$ cat src/rtl/lfsr_am_datapath_pkg.sv
// Shared defaults, the stored entry layout and the LFSR step function
// for the LFSR-addressed associative memory.
package lfsr_am_pkg;

  localparam int DEF_ADDR_W = 4;
  localparam int DEF_KEY_W  = 8;
  localparam int DEF_DATA_W = 8;
  localparam int DEF_DEPTH  = 2**DEF_ADDR_W - 1;

  localparam logic [DEF_ADDR_W-1:0] DEF_SEED = 4'b0001;
  localparam logic [DEF_ADDR_W-1:0] DEF_TAPS = 4'b1100;

  typedef struct packed {
    logic [DEF_KEY_W-1:0]  key;
    logic [DEF_DATA_W-1:0] value;
  } entry_t;

  // Fibonacci step: shift left, feed back parity of the tapped bits.
  function automatic logic [DEF_ADDR_W-1:0] lfsr_next(
    input logic [DEF_ADDR_W-1:0] q,
    input logic [DEF_ADDR_W-1:0] taps
  );
    return {q[DEF_ADDR_W-2:0], ^(q & taps)};
  endfunction

endpackage

$ cat src/rtl/lfsr_am_datapath_if.sv
// Control handshake and user data bus between the control FSM (master)
// and the associative-memory datapath (slave).
interface lfsr_am_datapath_if
  import lfsr_am_pkg::*;
#(
  parameter int ADDR_W = DEF_ADDR_W,
  parameter int KEY_W  = DEF_KEY_W,
  parameter int DATA_W = DEF_DATA_W
);

  logic              WR;
  logic              RD;
  logic              Temp_Trigger;
  logic              LFSR_Enable;
  logic              LFSR_Reset;
  logic              Data_Compare_Enable;
  logic [KEY_W-1:0]  Key_In;
  logic [DATA_W-1:0] Value_In;

  logic              Compare_Found;
  logic              Hit;
  logic              Miss;
  logic [DATA_W-1:0] Data_Out;
  logic [ADDR_W-1:0] Match_Addr;
  logic [ADDR_W-1:0] Entry_Count;
  logic              Full;
  logic              Write_Overflow;

  modport master (
    output WR, RD, Temp_Trigger, LFSR_Enable, LFSR_Reset, Data_Compare_Enable,
           Key_In, Value_In,
    input  Compare_Found, Hit, Miss, Data_Out, Match_Addr, Entry_Count, Full,
           Write_Overflow
  );

  modport slave (
    input  WR, RD, Temp_Trigger, LFSR_Enable, LFSR_Reset, Data_Compare_Enable,
           Key_In, Value_In,
    output Compare_Found, Hit, Miss, Data_Out, Match_Addr, Entry_Count, Full,
           Write_Overflow
  );

endinterface

$ cat src/rtl/lfsr_am_datapath_lfsr_gen.sv
// Loadable Fibonacci LFSR used as an address pointer. load wins over step.
module lfsr_gen
  import lfsr_am_pkg::*;
#(
  parameter int                ADDR_W = DEF_ADDR_W,
  parameter logic [ADDR_W-1:0] SEED   = DEF_SEED,
  parameter logic [ADDR_W-1:0] TAPS   = DEF_TAPS
) (
  input  logic              Clock,
  input  logic              Reset_n,
  input  logic              load,
  input  logic              step,
  output logic [ADDR_W-1:0] q
);

  // Pointer register: reload to SEED or advance one LFSR state.
  always_ff @(posedge Clock or negedge Reset_n) begin
    if (!Reset_n)  q <= SEED;
    else if (load) q <= SEED;
    else if (step) q <= lfsr_next(q, TAPS);
  end

endmodule

$ cat src/rtl/lfsr_am_datapath.sv
// Key/value store written at successive LFSR addresses and searched by a
// second LFSR. The done flag is sticky so the control FSM always sees an
// end-of-search, whether it hit, missed or the store was empty.
module lfsr_am_datapath
  import lfsr_am_pkg::*;
#(
  parameter int                ADDR_W = DEF_ADDR_W,
  parameter int                KEY_W  = DEF_KEY_W,
  parameter int                DATA_W = DEF_DATA_W,
  parameter logic [ADDR_W-1:0] SEED   = DEF_SEED,
  parameter logic [ADDR_W-1:0] TAPS   = DEF_TAPS
) (
  input  logic               Clock,
  input  logic               Reset_n,
  lfsr_am_datapath_if.slave  bus
);

  localparam int                DEPTH   = 2**ADDR_W - 1;
  localparam logic [ADDR_W-1:0] DEPTH_V = ADDR_W'(DEPTH);

  logic [ADDR_W-1:0]    wr_addr, srch_addr, step_cnt, entry_cnt;
  logic [KEY_W-1:0]     key_reg;
  logic [2**ADDR_W-1:0] valid;
  entry_t               mem [0:2**ADDR_W-1];
  entry_t               cur_entry;

  logic              found, hit, miss, overflow;
  logic [DATA_W-1:0] data_out;
  logic [ADDR_W-1:0] match_addr;

  logic full, do_write, key_hit, search_act, exhausted, srch_load, srch_step;

  assign full      = (entry_cnt == DEPTH_V);
  assign do_write  = bus.WR && !full;
  assign cur_entry = mem[srch_addr];
  assign key_hit   = valid[srch_addr] && (cur_entry.key == key_reg);
  assign exhausted = (step_cnt == DEPTH_V);

  // Any higher-priority control in the same cycle suppresses the compare.
  assign search_act = !bus.WR && !bus.Temp_Trigger && !bus.LFSR_Reset && !found &&
                      bus.RD && bus.Data_Compare_Enable;
  assign srch_load  = bus.WR || bus.Temp_Trigger || bus.LFSR_Reset;
  assign srch_step  = search_act && !exhausted && !key_hit && bus.LFSR_Enable;

  lfsr_gen #(.ADDR_W(ADDR_W), .SEED(SEED), .TAPS(TAPS)) u_wr_ptr (
    .Clock(Clock), .Reset_n(Reset_n), .load(1'b0), .step(do_write), .q(wr_addr)
  );

  lfsr_gen #(.ADDR_W(ADDR_W), .SEED(SEED), .TAPS(TAPS)) u_srch_ptr (
    .Clock(Clock), .Reset_n(Reset_n), .load(srch_load), .step(srch_step), .q(srch_addr)
  );

  // Entry storage; contents are meaningless until the valid bit is set.
  always_ff @(posedge Clock) begin
    if (do_write) mem[wr_addr] <= '{key: bus.Key_In, value: bus.Value_In};
  end

  // Valid bits, occupancy count and the dropped-write pulse.
  always_ff @(posedge Clock or negedge Reset_n) begin
    if (!Reset_n) begin
      valid     <= '0;
      entry_cnt <= '0;
      overflow  <= 1'b0;
    end else begin
      overflow <= bus.WR && full;
      if (do_write) begin
        valid[wr_addr] <= 1'b1;
        entry_cnt      <= entry_cnt + 1'b1;
      end
    end
  end

  // Addresses visited so far; freezes with the search pointer once done.
  always_ff @(posedge Clock or negedge Reset_n) begin
    if (!Reset_n)       step_cnt <= '0;
    else if (srch_load) step_cnt <= '0;
    else if (srch_step) step_cnt <= step_cnt + 1'b1;
  end

  // Search key capture and sticky result flags.
  always_ff @(posedge Clock or negedge Reset_n) begin
    if (!Reset_n) begin
      key_reg    <= '0;
      found      <= 1'b0;
      hit        <= 1'b0;
      miss       <= 1'b0;
      data_out   <= '0;
      match_addr <= '0;
    end else if (bus.WR) begin
      found <= 1'b0;
      hit   <= 1'b0;
      miss  <= 1'b0;
    end else if (bus.Temp_Trigger) begin
      key_reg <= bus.Key_In;
      found   <= 1'b0;
      hit     <= 1'b0;
      miss    <= 1'b0;
    end else if (search_act) begin
      if (exhausted) begin
        found    <= 1'b1;
        miss     <= 1'b1;
        data_out <= '0;
      end else if (key_hit) begin
        found      <= 1'b1;
        hit        <= 1'b1;
        data_out   <= cur_entry.value;
        match_addr <= srch_addr;
      end
    end
  end

  assign bus.Compare_Found  = found;
  assign bus.Hit            = hit;
  assign bus.Miss           = miss;
  assign bus.Data_Out       = data_out;
  assign bus.Match_Addr     = match_addr;
  assign bus.Entry_Count    = entry_cnt;
  assign bus.Full           = full;
  assign bus.Write_Overflow = overflow;

endmodule
$ cat src/flat_wrapper.sv
// flat-port wrapper written by rule: the top's interface ports become plain ports
module lfsr_am_datapath_flat import lfsr_am_pkg::*;
#(
  parameter int                ADDR_W = DEF_ADDR_W,
  parameter int                KEY_W  = DEF_KEY_W,
  parameter int                DATA_W = DEF_DATA_W,
  parameter logic [ADDR_W-1:0] SEED   = DEF_SEED,
  parameter logic [ADDR_W-1:0] TAPS   = DEF_TAPS
)
  (Clock, Reset_n, bus_WR, bus_RD, bus_Temp_Trigger, bus_LFSR_Enable, bus_LFSR_Reset, bus_Data_Compare_Enable, bus_Key_In, bus_Value_In, bus_Compare_Found, bus_Hit, bus_Miss, bus_Data_Out, bus_Match_Addr, bus_Entry_Count, bus_Full, bus_Write_Overflow);
  lfsr_am_datapath_if #(.ADDR_W(ADDR_W), .KEY_W(KEY_W), .DATA_W(DATA_W)) bus_i ();
  input  logic Clock;
  input  logic Reset_n;
  input wire logic [$bits(bus_i.WR)-1:0] bus_WR;
  input wire logic [$bits(bus_i.RD)-1:0] bus_RD;
  input wire logic [$bits(bus_i.Temp_Trigger)-1:0] bus_Temp_Trigger;
  input wire logic [$bits(bus_i.LFSR_Enable)-1:0] bus_LFSR_Enable;
  input wire logic [$bits(bus_i.LFSR_Reset)-1:0] bus_LFSR_Reset;
  input wire logic [$bits(bus_i.Data_Compare_Enable)-1:0] bus_Data_Compare_Enable;
  input wire logic [$bits(bus_i.Key_In)-1:0] bus_Key_In;
  input wire logic [$bits(bus_i.Value_In)-1:0] bus_Value_In;
  output wire logic [$bits(bus_i.Compare_Found)-1:0] bus_Compare_Found;
  output wire logic [$bits(bus_i.Hit)-1:0] bus_Hit;
  output wire logic [$bits(bus_i.Miss)-1:0] bus_Miss;
  output wire logic [$bits(bus_i.Data_Out)-1:0] bus_Data_Out;
  output wire logic [$bits(bus_i.Match_Addr)-1:0] bus_Match_Addr;
  output wire logic [$bits(bus_i.Entry_Count)-1:0] bus_Entry_Count;
  output wire logic [$bits(bus_i.Full)-1:0] bus_Full;
  output wire logic [$bits(bus_i.Write_Overflow)-1:0] bus_Write_Overflow;
  assign bus_i.WR = bus_WR;
  assign bus_i.RD = bus_RD;
  assign bus_i.Temp_Trigger = bus_Temp_Trigger;
  assign bus_i.LFSR_Enable = bus_LFSR_Enable;
  assign bus_i.LFSR_Reset = bus_LFSR_Reset;
  assign bus_i.Data_Compare_Enable = bus_Data_Compare_Enable;
  assign bus_i.Key_In = bus_Key_In;
  assign bus_i.Value_In = bus_Value_In;
  assign bus_Compare_Found = bus_i.Compare_Found;
  assign bus_Hit = bus_i.Hit;
  assign bus_Miss = bus_i.Miss;
  assign bus_Data_Out = bus_i.Data_Out;
  assign bus_Match_Addr = bus_i.Match_Addr;
  assign bus_Entry_Count = bus_i.Entry_Count;
  assign bus_Full = bus_i.Full;
  assign bus_Write_Overflow = bus_i.Write_Overflow;
  lfsr_am_datapath #(.ADDR_W(ADDR_W), .KEY_W(KEY_W), .DATA_W(DATA_W), .SEED(SEED), .TAPS(TAPS)) u_core (.Clock(Clock), .Reset_n(Reset_n), .bus(bus_i));
endmodule
$ cat config.mk
export PLATFORM = asap7
export DESIGN_NAME = lfsr_am_datapath_flat
export DESIGN_NICKNAME = d
export VERILOG_FILES = /design/src/rtl/lfsr_am_datapath_pkg.sv /design/src/rtl/lfsr_am_datapath_if.sv /design/src/rtl/lfsr_am_datapath_lfsr_gen.sv /design/src/rtl/lfsr_am_datapath.sv /design/src/flat_wrapper.sv
export SDC_FILE = /design/constraint.sdc
export NUM_CORES = 1
export LEC_CHECK = 0
export ABC_AREA = 1
export BUFFER_PORTS_ARGS = -buffer_cell BUFx2_ASAP7_75t_R
export CAP_MARGIN = 5
export CORE_MARGIN = 1.2
export CORE_UTILIZATION = 31
export CORNER = BC
export CTS_BUF_LIST = BUFx4_ASAP7_75t_R
export CTS_CLUSTER_DIAMETER = 10
export DETAILED_ROUTE_END_ITERATION = 7
export GPL_ROUTABILITY_DRIVEN = 0
export GPL_TIMING_DRIVEN = 0
export PLACE_DENSITY = 0.45
export SLEW_MARGIN = 40
export SYNTH_ARGS = -nofsm -noshare
export SYNTH_HDL_FRONTEND = slang
export SYNTH_HIERARCHICAL = 1
export SYNTH_MINIMUM_KEEP_SIZE = 0
export SYNTH_SLANG_ARGS = --single-unit
export TNS_END_PERCENT = 30
$ cat constraint.sdc
# times in ps, capacitances in fF
create_clock -name Clock -period 293 [get_ports Clock]
set_input_delay 43.95 -clock Clock [delete_from_list [all_inputs] [get_ports Clock]]
set_output_delay 43.95 -clock Clock [all_outputs]
set_load 1 [all_outputs]
==> out/metrics.csv, run 1 <==
metric,value,unit
outcome,finished with violations,
violations,setup timing,
synthTopCellsByArea,"DFFHQNx1, NAND2x1, OA21x2",
firstDrtPassIters,3,
dieArea,894,um^2
hpwl,5.12,mm
io-pin-count,45,
cpPeakStageDelay,46,ps
p_switching,1.69,mW
cp_common_cell,NOR2x1,
ys.flop_type,DFFHQNx1,
p_per_area,20900,nW/um^2
cts_root_buf,BUFx4,
fin_ws,-18.4,ps
rows,101,
synth_cells,1831,
p_sw_frac,0.307,
p_leak,175,nW
critPathArrivalTime,373,ps
routed_via_density,7.19,
cp.required,355,ps
drive_gt1_frac,0.299,
die_h,29.9,um
synth.avg_cell_area,0.128,um^2
top_usage_layer,M2,
ys_async_sr_fraction,0.179,
reg.largest.list,"u_core/mem: 256 flops, u_core/valid: 16 flops",
synth_seq_cells,312,
worst-path-max-fanout,10,
cts.sinks,312,
crit_path_top_delay_cell,DFFASRHQNx1,
drt_wl_total,7.10,mm
maxCapViolCount,0,
crit_family,simple AND/OR/NAND/NOR gates,
use_m4,0.0216,
initial_core_util,0.313,
synth_top_cell_by_area,DFFHQNx1,
die_x,29.9,um
use_m3,0.185,
drv_slew,0,
max_slew_margin,0.704,
path_clk_slew,14,ps
fmax,3210,MHz
vias,16900,
ys_warn_count,35,
antenna_cells,0,
seq_area_frac_synth,0.409,
hold_class,in -> reg,
instances_no_fill,2350,
period_needed,311,ps
layout.nets,2075,
tritoncts,done,
core_area,748,um^2
worst-setup-path-type,reg -> reg,
p_clk_frac,0.255,
route.antenna.remaining_nets,0,
p_seq_frac,0.455,
fillerInstances,3757,
dp_cells,2183,
post_drt_wl_per_cell,3.02,um
crit_buf_inv,6,
crit_path_start_kind,register,
critPathCaptureType,register,
tightest_slew,94.6,ps
peakVddDrop,5.51,mV
htree_levels,2,
yosysMostFrequentCell,NAND2x1,
port-buffer-count,40,
grt_max_degree,24,
fin_util,0.354,
synthTopCellsByCount,"NAND2x1, DFFHQNx1, AO21x1",
synth_top_area_frac,0.318,
clk_latency,79,ps
rsz0062_at_grt,true,
clk_path_buf_depth,3,
drt_iter0_markers,234,
drc,0,
overflow,0,
numCtsBuffers,57,
hold_viol_final,0,
finalSetupViolations,21,
clock_skew,6.09,ps
largest_reg_flops,256,
combinationalPowerShare,0.290,
p_int,3.83,mW
grt_pass1_wl,9.95,mm
regMostFlops,u_core/mem,
cp_cell_sequence,INVx2 > BUFx6f > BUFx12f > BUFx12f > NOR2x1 > OAI21x1 > AND3x1 > NOR2x1 > OAI21x1 > INVx1 > NOR2x1 > NAND3x2 > NOR2x2 > BUFx6f > NAND3x2 > NAND2x1,
power.total,5.52,mW
area_growth,12.9,%
grt_pass1_vias,14700,
grt_use_m2,0.237,
grt_util_all_layers,0.0939,
yosysUniqueCellTypes,38,
syn_area,234,um^2
fin_crit_sh,1.06,
-- logic make-up (layout without fill, tap and decap cells) --
logic type / after synthesis / count (layout) / share of synthesized area
flip-flops: 312 / 312 / 0.409
XOR/XNOR: 9 / 9 / 0.00634
AND/OR/NAND/NOR: 580 / 580 / 0.230
buffers and inverters: 296 / 505 / 0.0797
other: 4 / 61 / 0.000746
AO/OA/AOI/OAI: 630 / 630 / 0.274
-- cells in the final DEF (no fill, tap or decap), types with 6 or more instances in the layout --
master / Yosys / layout
NAND2x2: 4 / 11
AOI21x1: 92 / 92
TIEHIx1: 3 / 56
OAI21x1: 86 / 86
AO21x1: 221 / 221
AND3x1: 33 / 33
DFFHQNx1: 256 / 256
OA21x2: 215 / 215
BUFx6f: 9 / 14
NAND3x2: 5 / 6
INVx2: 9 / 18
BUFx12f: 3 / 7
NOR2x1: 139 / 136
NOR2x2: 5 / 8
INVx1: 154 / 153
BUFx2: 97 / 176
NAND2x1: 345 / 338
DFFASRHQNx1: 56 / 56
BUFx4: 0 / 94
AND2x2: 26 / 26
BUFx3: 17 / 30
NAND3x1: 19 / 18
-- cell type report --
class / count / area (um^2) / share of cell area
clock inverters: 12 / 0.773 / 0.00292
tie cells: 61 / 2.67 / 0.0101
clock buffers: 93 / 9.49 / 0.0359
multi-input cells: 1219 / 120 / 0.455
well taps: 253 / 7.38 / 0.0279
flip-flops and latches: 312 / 95.9 / 0.362
repair buffers: 104 / 8.56 / 0.0323
inverters: 165 / 7.51 / 0.0284
plain buffers: 131 / 12.0 / 0.0453
-- through the flow --
stage | instance area [um^2] | setup slack [ps] | setup TNS, ps | hold WS (ps)
after floorplan | 237 | 10.6 | 0 | 18.2
after global placement | 247 | -44.4 | -851 | 36.3
after detailed placement | 248 | -44.7 | -858 | 36.2
after CTS | 264 | -14.3 | -164 | 0.116
after global routing | 265 | -30.3 | -526 | 0.564
final | 265 | -18.4 | -260 | 6.66
-- timing repair --
item | 4_1_cts | 5_1_grt
pin swaps | 15 | 15
setup endpoints to repair | 22 | 22
resized for setup | 34 | 2
endpoints found under the hold margin | 116 | 3
hold buffers | 42 | 2
setup buffers | 13 | 1
gates cloned | 4 | 0
-- layer usage --
metal	up-vias	routed length, um
M7	-	0
M6	0	0
M5	0	111
M4	120	538
M3	712	3320
M2	9743	3130
M1	6316	-
-- worst min-delay path, cell delays in order --
cell and delay (ps):
BUFx2 10, BUFx2 15, BUFx2 14, AOI21x1 7, AOI21x1 6
-- power by group through the flow --
stage / registers, mW / logic, mW / clock network [mW]
2_1_floorplan: 2.54 / 1.37 / 0
3_3_place_gp: 2.56 / 1.55 / 0
3_5_place_dp: 2.56 / 1.56 / 0
4_1_cts: 2.51 / 1.60 / 1.43
5_1_grt: 2.53 / 1.68 / 1.49
6_report: 2.51 / 1.60 / 1.41
-- path summary, 6_finish.rpt --
kind,to,startpoint,cells past startpoint,slack [ps]
hold reg to reg,u_core/bus.Entry_Count[2]$_DFFE_PN0P_,u_core/bus.Entry_Count[3]$_DFFE_PN0P_,1,36
max in group asynchronous,u_core/u_wr_ptr/q[0]$_DFFE_PN1P_,Reset_n,5,223
hold / removal,u_core/bus.Entry_Count[2]$_DFFE_PN0P_,bus_WR,5,7
setup reg to reg,u_core/bus.Data_Out[0]$_DFFE_PN0P_,u_core/u_srch_ptr/q[0]$_DFFE_PN1P_,16,-18
setup / recovery,u_core/bus.Data_Out[0]$_DFFE_PN0P_,u_core/u_srch_ptr/q[0]$_DFFE_PN1P_,16,-18
min in group asynchronous,u_core/step_cnt[3]$_DFFE_PN0P_,Reset_n,5,13
Power figures use the tool's default switching activity.
==> run 2, diff against run 1 <==
--- a/config.mk
+++ b/config.mk
@@ -5,7 +5,6 @@
 export SDC_FILE = /design/constraint.sdc
 export NUM_CORES = 1
 export LEC_CHECK = 0
-export ABC_AREA = 1
 export BUFFER_PORTS_ARGS = -buffer_cell BUFx2_ASAP7_75t_R
 export CAP_MARGIN = 5
 export CORE_MARGIN = 1.2
==> out/metrics.csv, run 2 <==
metric,value,unit
synthTopCellsByCount,"AO21x1, NOR2x1, DFFHQNx1",
hpwl,4.89,mm
route.antenna.remaining_nets,0,
numCtsBuffers,56,
synth.avg_cell_area,0.127,um^2
drc,0,
layout.nets,2002,
crit_path_start_kind,register,
synth_seq_cells,312,
largest_reg_flops,256,
whs_path_depth,4,
yosysMostFrequentCell,AO21x1,
seq_area_frac_synth,0.428,
reg.largest.list,"u_core/mem: 256 flops, u_core/valid: 16 flops",
synth_top_cell_by_area,DFFHQNx1,
violations,setup timing,
yosysUniqueCellTypes,43,
core_area,709,um^2
peakVddDrop,10.8,mV
tritoncts,done,
m4RoutedLength,534,um
worstHoldStart,bus_WR,
tightest_slew,80.2,ps
antenna_cells,0,
crit_path_start,u_core/u_srch_ptr/q[0]$_DFFE_PN1P_,
area_growth,13.1,%
p_leak,159,nW
place_area,238,um^2
outcome,finished with violations,
cp.required,358,ps
finalSetupViolations,22,
grt_pass1_vias,14500,
rows,98,
drt_wl_total,6.89,mm
period_needed,338,ps
r2r-end,u_core/u_srch_ptr/q[1]$_DFFE_PN0P_,
drt_iter0_markers,310,
htree_levels,2,
hold_class,in -> reg,
clock_skew,5.28,ps
firstDrtPassIters,4,
final_cell_mix,"AO21x1, NOR2x1, DFFHQNx1, BUFx2, INVx1",
place_ws,-67.0,ps
top_layer,M5,
path_clk_slew,14,ps
r2r_slack,-45,ps
grt_pass1_wl,9.65,mm
ys_async_sr_fraction,0.179,
holdWs,7.29,ps
ys_warn_count,35,
die_x,29.3,um
layout_commonest_cell,AO21x1,
r2r_cells,14,
syn_area,224,um^2
hold_viol_final,0,
cts_root_buf,BUFx4,
ys.flop_type,DFFHQNx1,
drive_gt1_frac,0.289,
io-pin-count,45,
worst-setup-path-type,reg -> reg,
clk_path_buf_depth,3,
max_slew_margin,0.749,
fin_ws,-45.4,ps
fin_crit_sh,1.15,
overflow,0,
power.total,6.91,mW
grt_util_all_layers,0.0941,
wl_m3,3.26,mm
drv_slew,0,
dieArea,857,um^2
post_drt_wl_per_cell,3.04,um
critPathCaptureType,register,
fmax,2960,MHz
synth_top_area_frac,0.334,
vias,16900,
die_h,29.3,um
clk_latency,77,ps
grt_max_degree,23,
m2Wirelength,2.96,mm
rsz0062_at_grt,true,
port-buffer-count,44,
p_per_area,27300,nW/um^2
maxCapViolCount,0,
stdcell_area,253,um^2
worst_hold_path.endpoint,u_core/bus.Entry_Count[2]$_DFFE_PN0P_,
r2r-start,u_core/u_srch_ptr/q[0]$_DFFE_PN1P_,
routed_via_density,7.47,
cts.sinks,312,
synth_cells,1757,
synthTopCellsByArea,"DFFHQNx1, AO21x1, NOR2x1",
worst-path-max-fanout,10,
instances_no_fill,2264,
regMostFlops,u_core/mem,
initial_core_util,0.316,
critPathArrivalTime,403,ps
dp_cells,2104,
[run 2: cell count changes after synthesis, sizes merged, moves of 22 or more]
cell	before	now
OAI21	86	19
NOR2	144	282
AO21	221	295
NAND3	24	2
OR3	0	56
OA21	215	23
NAND2	349	163
OA211	1	124
AOI21	92	4
[run 2: where the power goes]
part / internal (mW) / switching [mW]
Clock: 0.715 / 0.625
Combinational: 1.31 / 0.975
Sequential: 2.77 / 0.518
Total: 4.79 / 2.12
[run 2: cell type report]
class | count | area (um^2)
fill | 3545 | 456
multi-input combinational | 1134 | 109
sequential | 312 | 95.9
buffer | 138 | 12.4
timing repair buffer | 109 | 9.08
clock buffer | 88 | 8.98
inverter | 169 | 7.63
tap | 246 | 7.17
tie | 58 | 2.54
clock inverter | 10 | 0.554
[run 2: worst max path at each step]
stage                                    endpoint  slack, ps  cells after the start
4_1_cts        u_core/u_srch_ptr/q[2]$_DFFE_PN0P_        -42                     13
2_1_floorplan  u_core/u_srch_ptr/q[1]$_DFFE_PN0P_        -17                     14
6_report       u_core/u_srch_ptr/q[1]$_DFFE_PN0P_        -45                     14
3_5_place_dp   u_core/u_srch_ptr/q[1]$_DFFE_PN0P_        -67                     13
5_1_grt        u_core/u_srch_ptr/q[2]$_DFFE_PN0P_        -51                     15
3_3_place_gp   u_core/u_srch_ptr/q[1]$_DFFE_PN0P_        -67                     13
[run 2: repair_timing]
| item | 4_1_cts | 5_1_grt |
|---|---|---|
| endpoints found under the hold margin | 148 | 2 |
| gates resized for setup | 39 | 4 |
| pin swaps | 10 | 5 |
| gates cloned | 4 | 0 |
| setup buffers | 10 | 3 |
| endpoints found under the setup margin | 22 | 22 |
| hold buffers | 43 | 2 |
[run 2: logic make-up after synthesis]
| logic type | Yosys count | share of synthesized area |
|---|---|---|
| and+or+nand+nor | 632 | 0.253 |
| AOI/OAI and AO/OA | 497 | 0.229 |
| DFF | 312 | 0.428 |
| buffers and inverters | 307 | 0.0855 |
| xor gates and xnor gates | 5 | 0.00358 |
| other | 4 | 0.000782 |
[run 2: metal layers]
metal | vias to the layer above | track usage
M1 | 6239 | -
M2 | 9605 | 0.231
M3 | 931 | 0.189
M4 | 128 | 0.0218
M5 | 0 | 0.0157
M6 | 0 | 0
M7 | - | 0
[run 2: metrics by stage]
stage                util  TNS (ps)
floorplan               -     -63.8
global placement    0.334      -952
detailed placement  0.335      -963
CTS                 0.356      -744
global route        0.357      -915
finish              0.357      -763
[run 2: worst max-delay path: stages, from the launching register on]
cell and delay, ps:
DFFASRHQNx1 51, INVx4 17, BUFx6f 20, BUFx4f 24, BUFx4f 22, BUFx4f 23, AOI211x1 17, AOI21x1 14
OAI21x1 11, AOI211x1 17, AND4x2 35, NOR2x2 11, BUFx6f 18, NAND2x1 7, OA211x2 20
==> run 3, diff against run 2 <==
--- a/config.mk
+++ b/config.mk
@@ -5,6 +5,7 @@
 export SDC_FILE = /design/constraint.sdc
 export NUM_CORES = 1
 export LEC_CHECK = 0
+export ABC_CLOCK_PERIOD_IN_PS = 293
 export BUFFER_PORTS_ARGS = -buffer_cell BUFx2_ASAP7_75t_R
 export CAP_MARGIN = 5
 export CORE_MARGIN = 1.2
@@ -15,11 +16,9 @@
 export DETAILED_ROUTE_END_ITERATION = 7
 export GPL_ROUTABILITY_DRIVEN = 0
 export GPL_TIMING_DRIVEN = 0
-export PLACE_DENSITY = 0.45
+export PLACE_DENSITY = 0.55
 export SLEW_MARGIN = 40
 export SYNTH_ARGS = -nofsm -noshare
 export SYNTH_HDL_FRONTEND = slang
-export SYNTH_HIERARCHICAL = 1
-export SYNTH_MINIMUM_KEEP_SIZE = 0
 export SYNTH_SLANG_ARGS = --single-unit
 export TNS_END_PERCENT = 30
==> out/metrics.csv, run 3 <==
metric,value,unit
largest_reg_flops,256,
outcome,finished with violations,
layout.nets,1909,
fin_ws,-32.4,ps
layout_commonest_cell,AO21x1,
clk_path_buf_depth,3,
tritoncts,done,
synthAdderAreaFrac,0,
whs_path_depth,5,
die_h,28.7,um
yosysMostFrequentCell,AO21x1,
drv_slew,0,
drc,0,
synth.avg_cell_area,0.128,um^2
period_needed,325,ps
yosysUniqueCellTypes,34,
synthXorXnorAreaFrac,0.00238,
crit_path_top_delay_cell,DFFASRHQNx1,
clock_skew,6.53,ps
hpwl,4.31,mm
p_leak,150,nW
path_clk_slew,14,ps
ys_async_sr_fraction,0.179,
regMostFlops,u_core.mem,
r2r_slack,-32,ps
vias,15900,
syn_area,214,um^2
grt_max_degree,22,
io-pin-count,45,
critPathCaptureType,register,
core_area,679,um^2
synth_top_cell_by_area,DFFHQNx1,
area_growth,12.9,%
violations,setup timing,
route.antenna.remaining_nets,0,
numCtsBuffers,54,
drt_iter0_markers,391,
r2r_cells,11,
rows,96,
worst-setup-path-type,reg -> reg,
worst-path-max-fanout,10,
cpPeakStageDelay,49,ps
synthTopCellsByCount,"AO21x1, NOR2x1, DFFHQNx1",
fmax,3070,MHz
maxCapViolCount,0,
finalSetupViolations,22,
seq_area_frac_synth,0.448,
dieArea,822,um^2
routed_via_density,7.35,
drive_gt1_frac,0.276,
worst-path-stages,11,
hold_class,in -> reg,
cts.sinks,312,
synth_seq_cells,312,
post_drt_wl_per_cell,2.80,um
hold_viol_final,0,
cp_cell_sequence,INVx2 > BUFx3 > OA211x2 > OA33x2 > AO21x1 > AO32x1 > OR5x1 > OR3x1 > BUFx6f > BUFx12f > OAI22x1,
crit_buf_inv,4,
crit_family,compound AO/OA/AOI/OAI gates,
cts_root_buf,BUFx4,
overflow,0,
place_ws,-52.7,ps
reg.largest.list,"u_core.mem: 256 flops, u_core.valid: 16 flops",
fin_crit_sh,1.11,
grt_pass1_vias,14100,
cp.required,354,ps
antenna_cells,0,
critPathArrivalTime,387,ps
firstDrtPassIters,7,
synth_compound_area_frac,0.216,
drt_wl_total,6.05,mm
initial_core_util,0.315,
synth_top_area_frac,0.349,
port-buffer-count,42,
synthTopCellsByArea,"DFFHQNx1, AO21x1, NOR2x1",
htree_levels,2,
final_cell_mix,"AO21x1, NOR2x1, DFFHQNx1, BUFx2, NAND2x1",
die_x,28.7,um
p_per_area,29200,nW/um^2
peakVddDrop,5.44,mV
clk_latency,79,ps
synth_comb_area_leader,simple AND/OR/NAND/NOR gates,
fin_util,0.356,
synth_cells,1676,
crit_path_start_kind,register,
ys_warn_count,1,
fillerInstances,3453,
synth_simple_gate_area_share,0.252,
holdWs,5.24,ps
grt_pass1_wl,8.70,mm
rsz0062_at_grt,true,
ys.flop_type,DFFHQNx1,
max_slew_margin,0.780,
tightest_slew,70.4,ps
grt_util_all_layers,0.0864,
[run 3: changes by cell type after synthesis, sizes merged, moves of 6 or more]
cell	before	now
OR3	56	38
OR4	10	16
OA211	124	116
NAND2	163	176
INV	169	160
AO211	12	0
AND5	12	0
NOR2	282	268
AO21	295	278
AO33	6	12
AND3	33	44
OAI22	1	9
OA21	23	17
[run 3: worst paths after layout]
path | to | start
min in group asynchronous | u_core.step_cnt[2]$_DFFE_PN0P_ | Reset_n
setup / recovery | u_core.bus.Data_Out[0]$_DFFE_PN0P_ | u_core.u_srch_ptr.q[0]$_DFFE_PN1P_
hold / removal | u_core.bus.Data_Out[3]$_DFFE_PN0P_ | bus_Data_Compare_Enable
max in group asynchronous | u_core.u_wr_ptr.q[0]$_DFFE_PN1P_ | Reset_n
hold reg to reg | u_core.bus.Data_Out[7]$_DFFE_PN0P_ | u_core.bus.Data_Out[7]$_DFFE_PN0P_
setup reg to reg | u_core.bus.Data_Out[0]$_DFFE_PN0P_ | u_core.u_srch_ptr.q[0]$_DFFE_PN1P_
[run 3: logic make-up after synthesis]
| logic type | count (synthesis) |
|---|---|
| flip-flops | 312 |
| AO/OA/AOI/OAI | 461 |
| other | 1 |
| XOR/XNOR | 3 |
| buffers and inverters | 293 |
| AND/OR/NAND/NOR | 606 |
[run 3: per-stage QoR]
stage	setup TNS (ps)	area, um^2	cells	power, mW
6_report	-525	242	2161	7.05
5_1_grt	-659	242	2161	7.27
4_1_cts	-428	241	2155	7.05
3_5_place_dp	-930	227	2016	5.81
3_3_place_gp	-956	227	2014	5.79
2_1_floorplan	0	217	1731	5.52
[run 3: power by group]
group / leakage (nW) / switching, mW / internal [mW]
combinational: 98.7 / 1.00 / 1.31
sequential: 44.8 / 0.578 / 2.91
clock: 6.30 / 0.623 / 0.622
[run 3: per-layer routing]
metal  vias to the layer above  GRT usage  wire [um]
M7                           -          0          0
M6                           0          0          0
M5                           0     0.0199        156
M4                         130     0.0158        531
M3                         942      0.174       2890
M2                        8906      0.211       2470
M1                        5906          -          -
[run 3: worst reg2reg max path, stage by stage (launching register included)]
cell	delay, ps
DFFASRHQNx1	49
INVx2	15
BUFx3	25
OA211x2	33
OA33x2	31
AO21x1	19
AO32x1	21
OR5x1	37
OR3x1	27
BUFx6f	17
BUFx12f	15
OAI22x1	18
[run 3: layout make-up]
cell class / instances / area [um^2] / share of cell area
inverters: 160 / 7.07 / 0.0293
tie cells: 56 / 2.45 / 0.0101
clock buffers: 75 / 7.65 / 0.0317
well taps: 241 / 7.03 / 0.0291
repair buffers: 98 / 7.79 / 0.0322
multi-input cells: 1070 / 101 / 0.417
flip-flops and latches: 312 / 95.9 / 0.397
clock inverters: 16 / 0.991 / 0.00410
plain buffers: 133 / 12.0 / 0.0498
[run 3: timing repair]
action / CTS / global route
hold endpoints to repair: 141 / 6
pin swaps: 10 / 1
setup buffers: 3 / 2
resized for setup: 45 / 4
hold buffers: 43 / 4
setup endpoints to repair: 22 / 31
gates cloned: 2 / 0
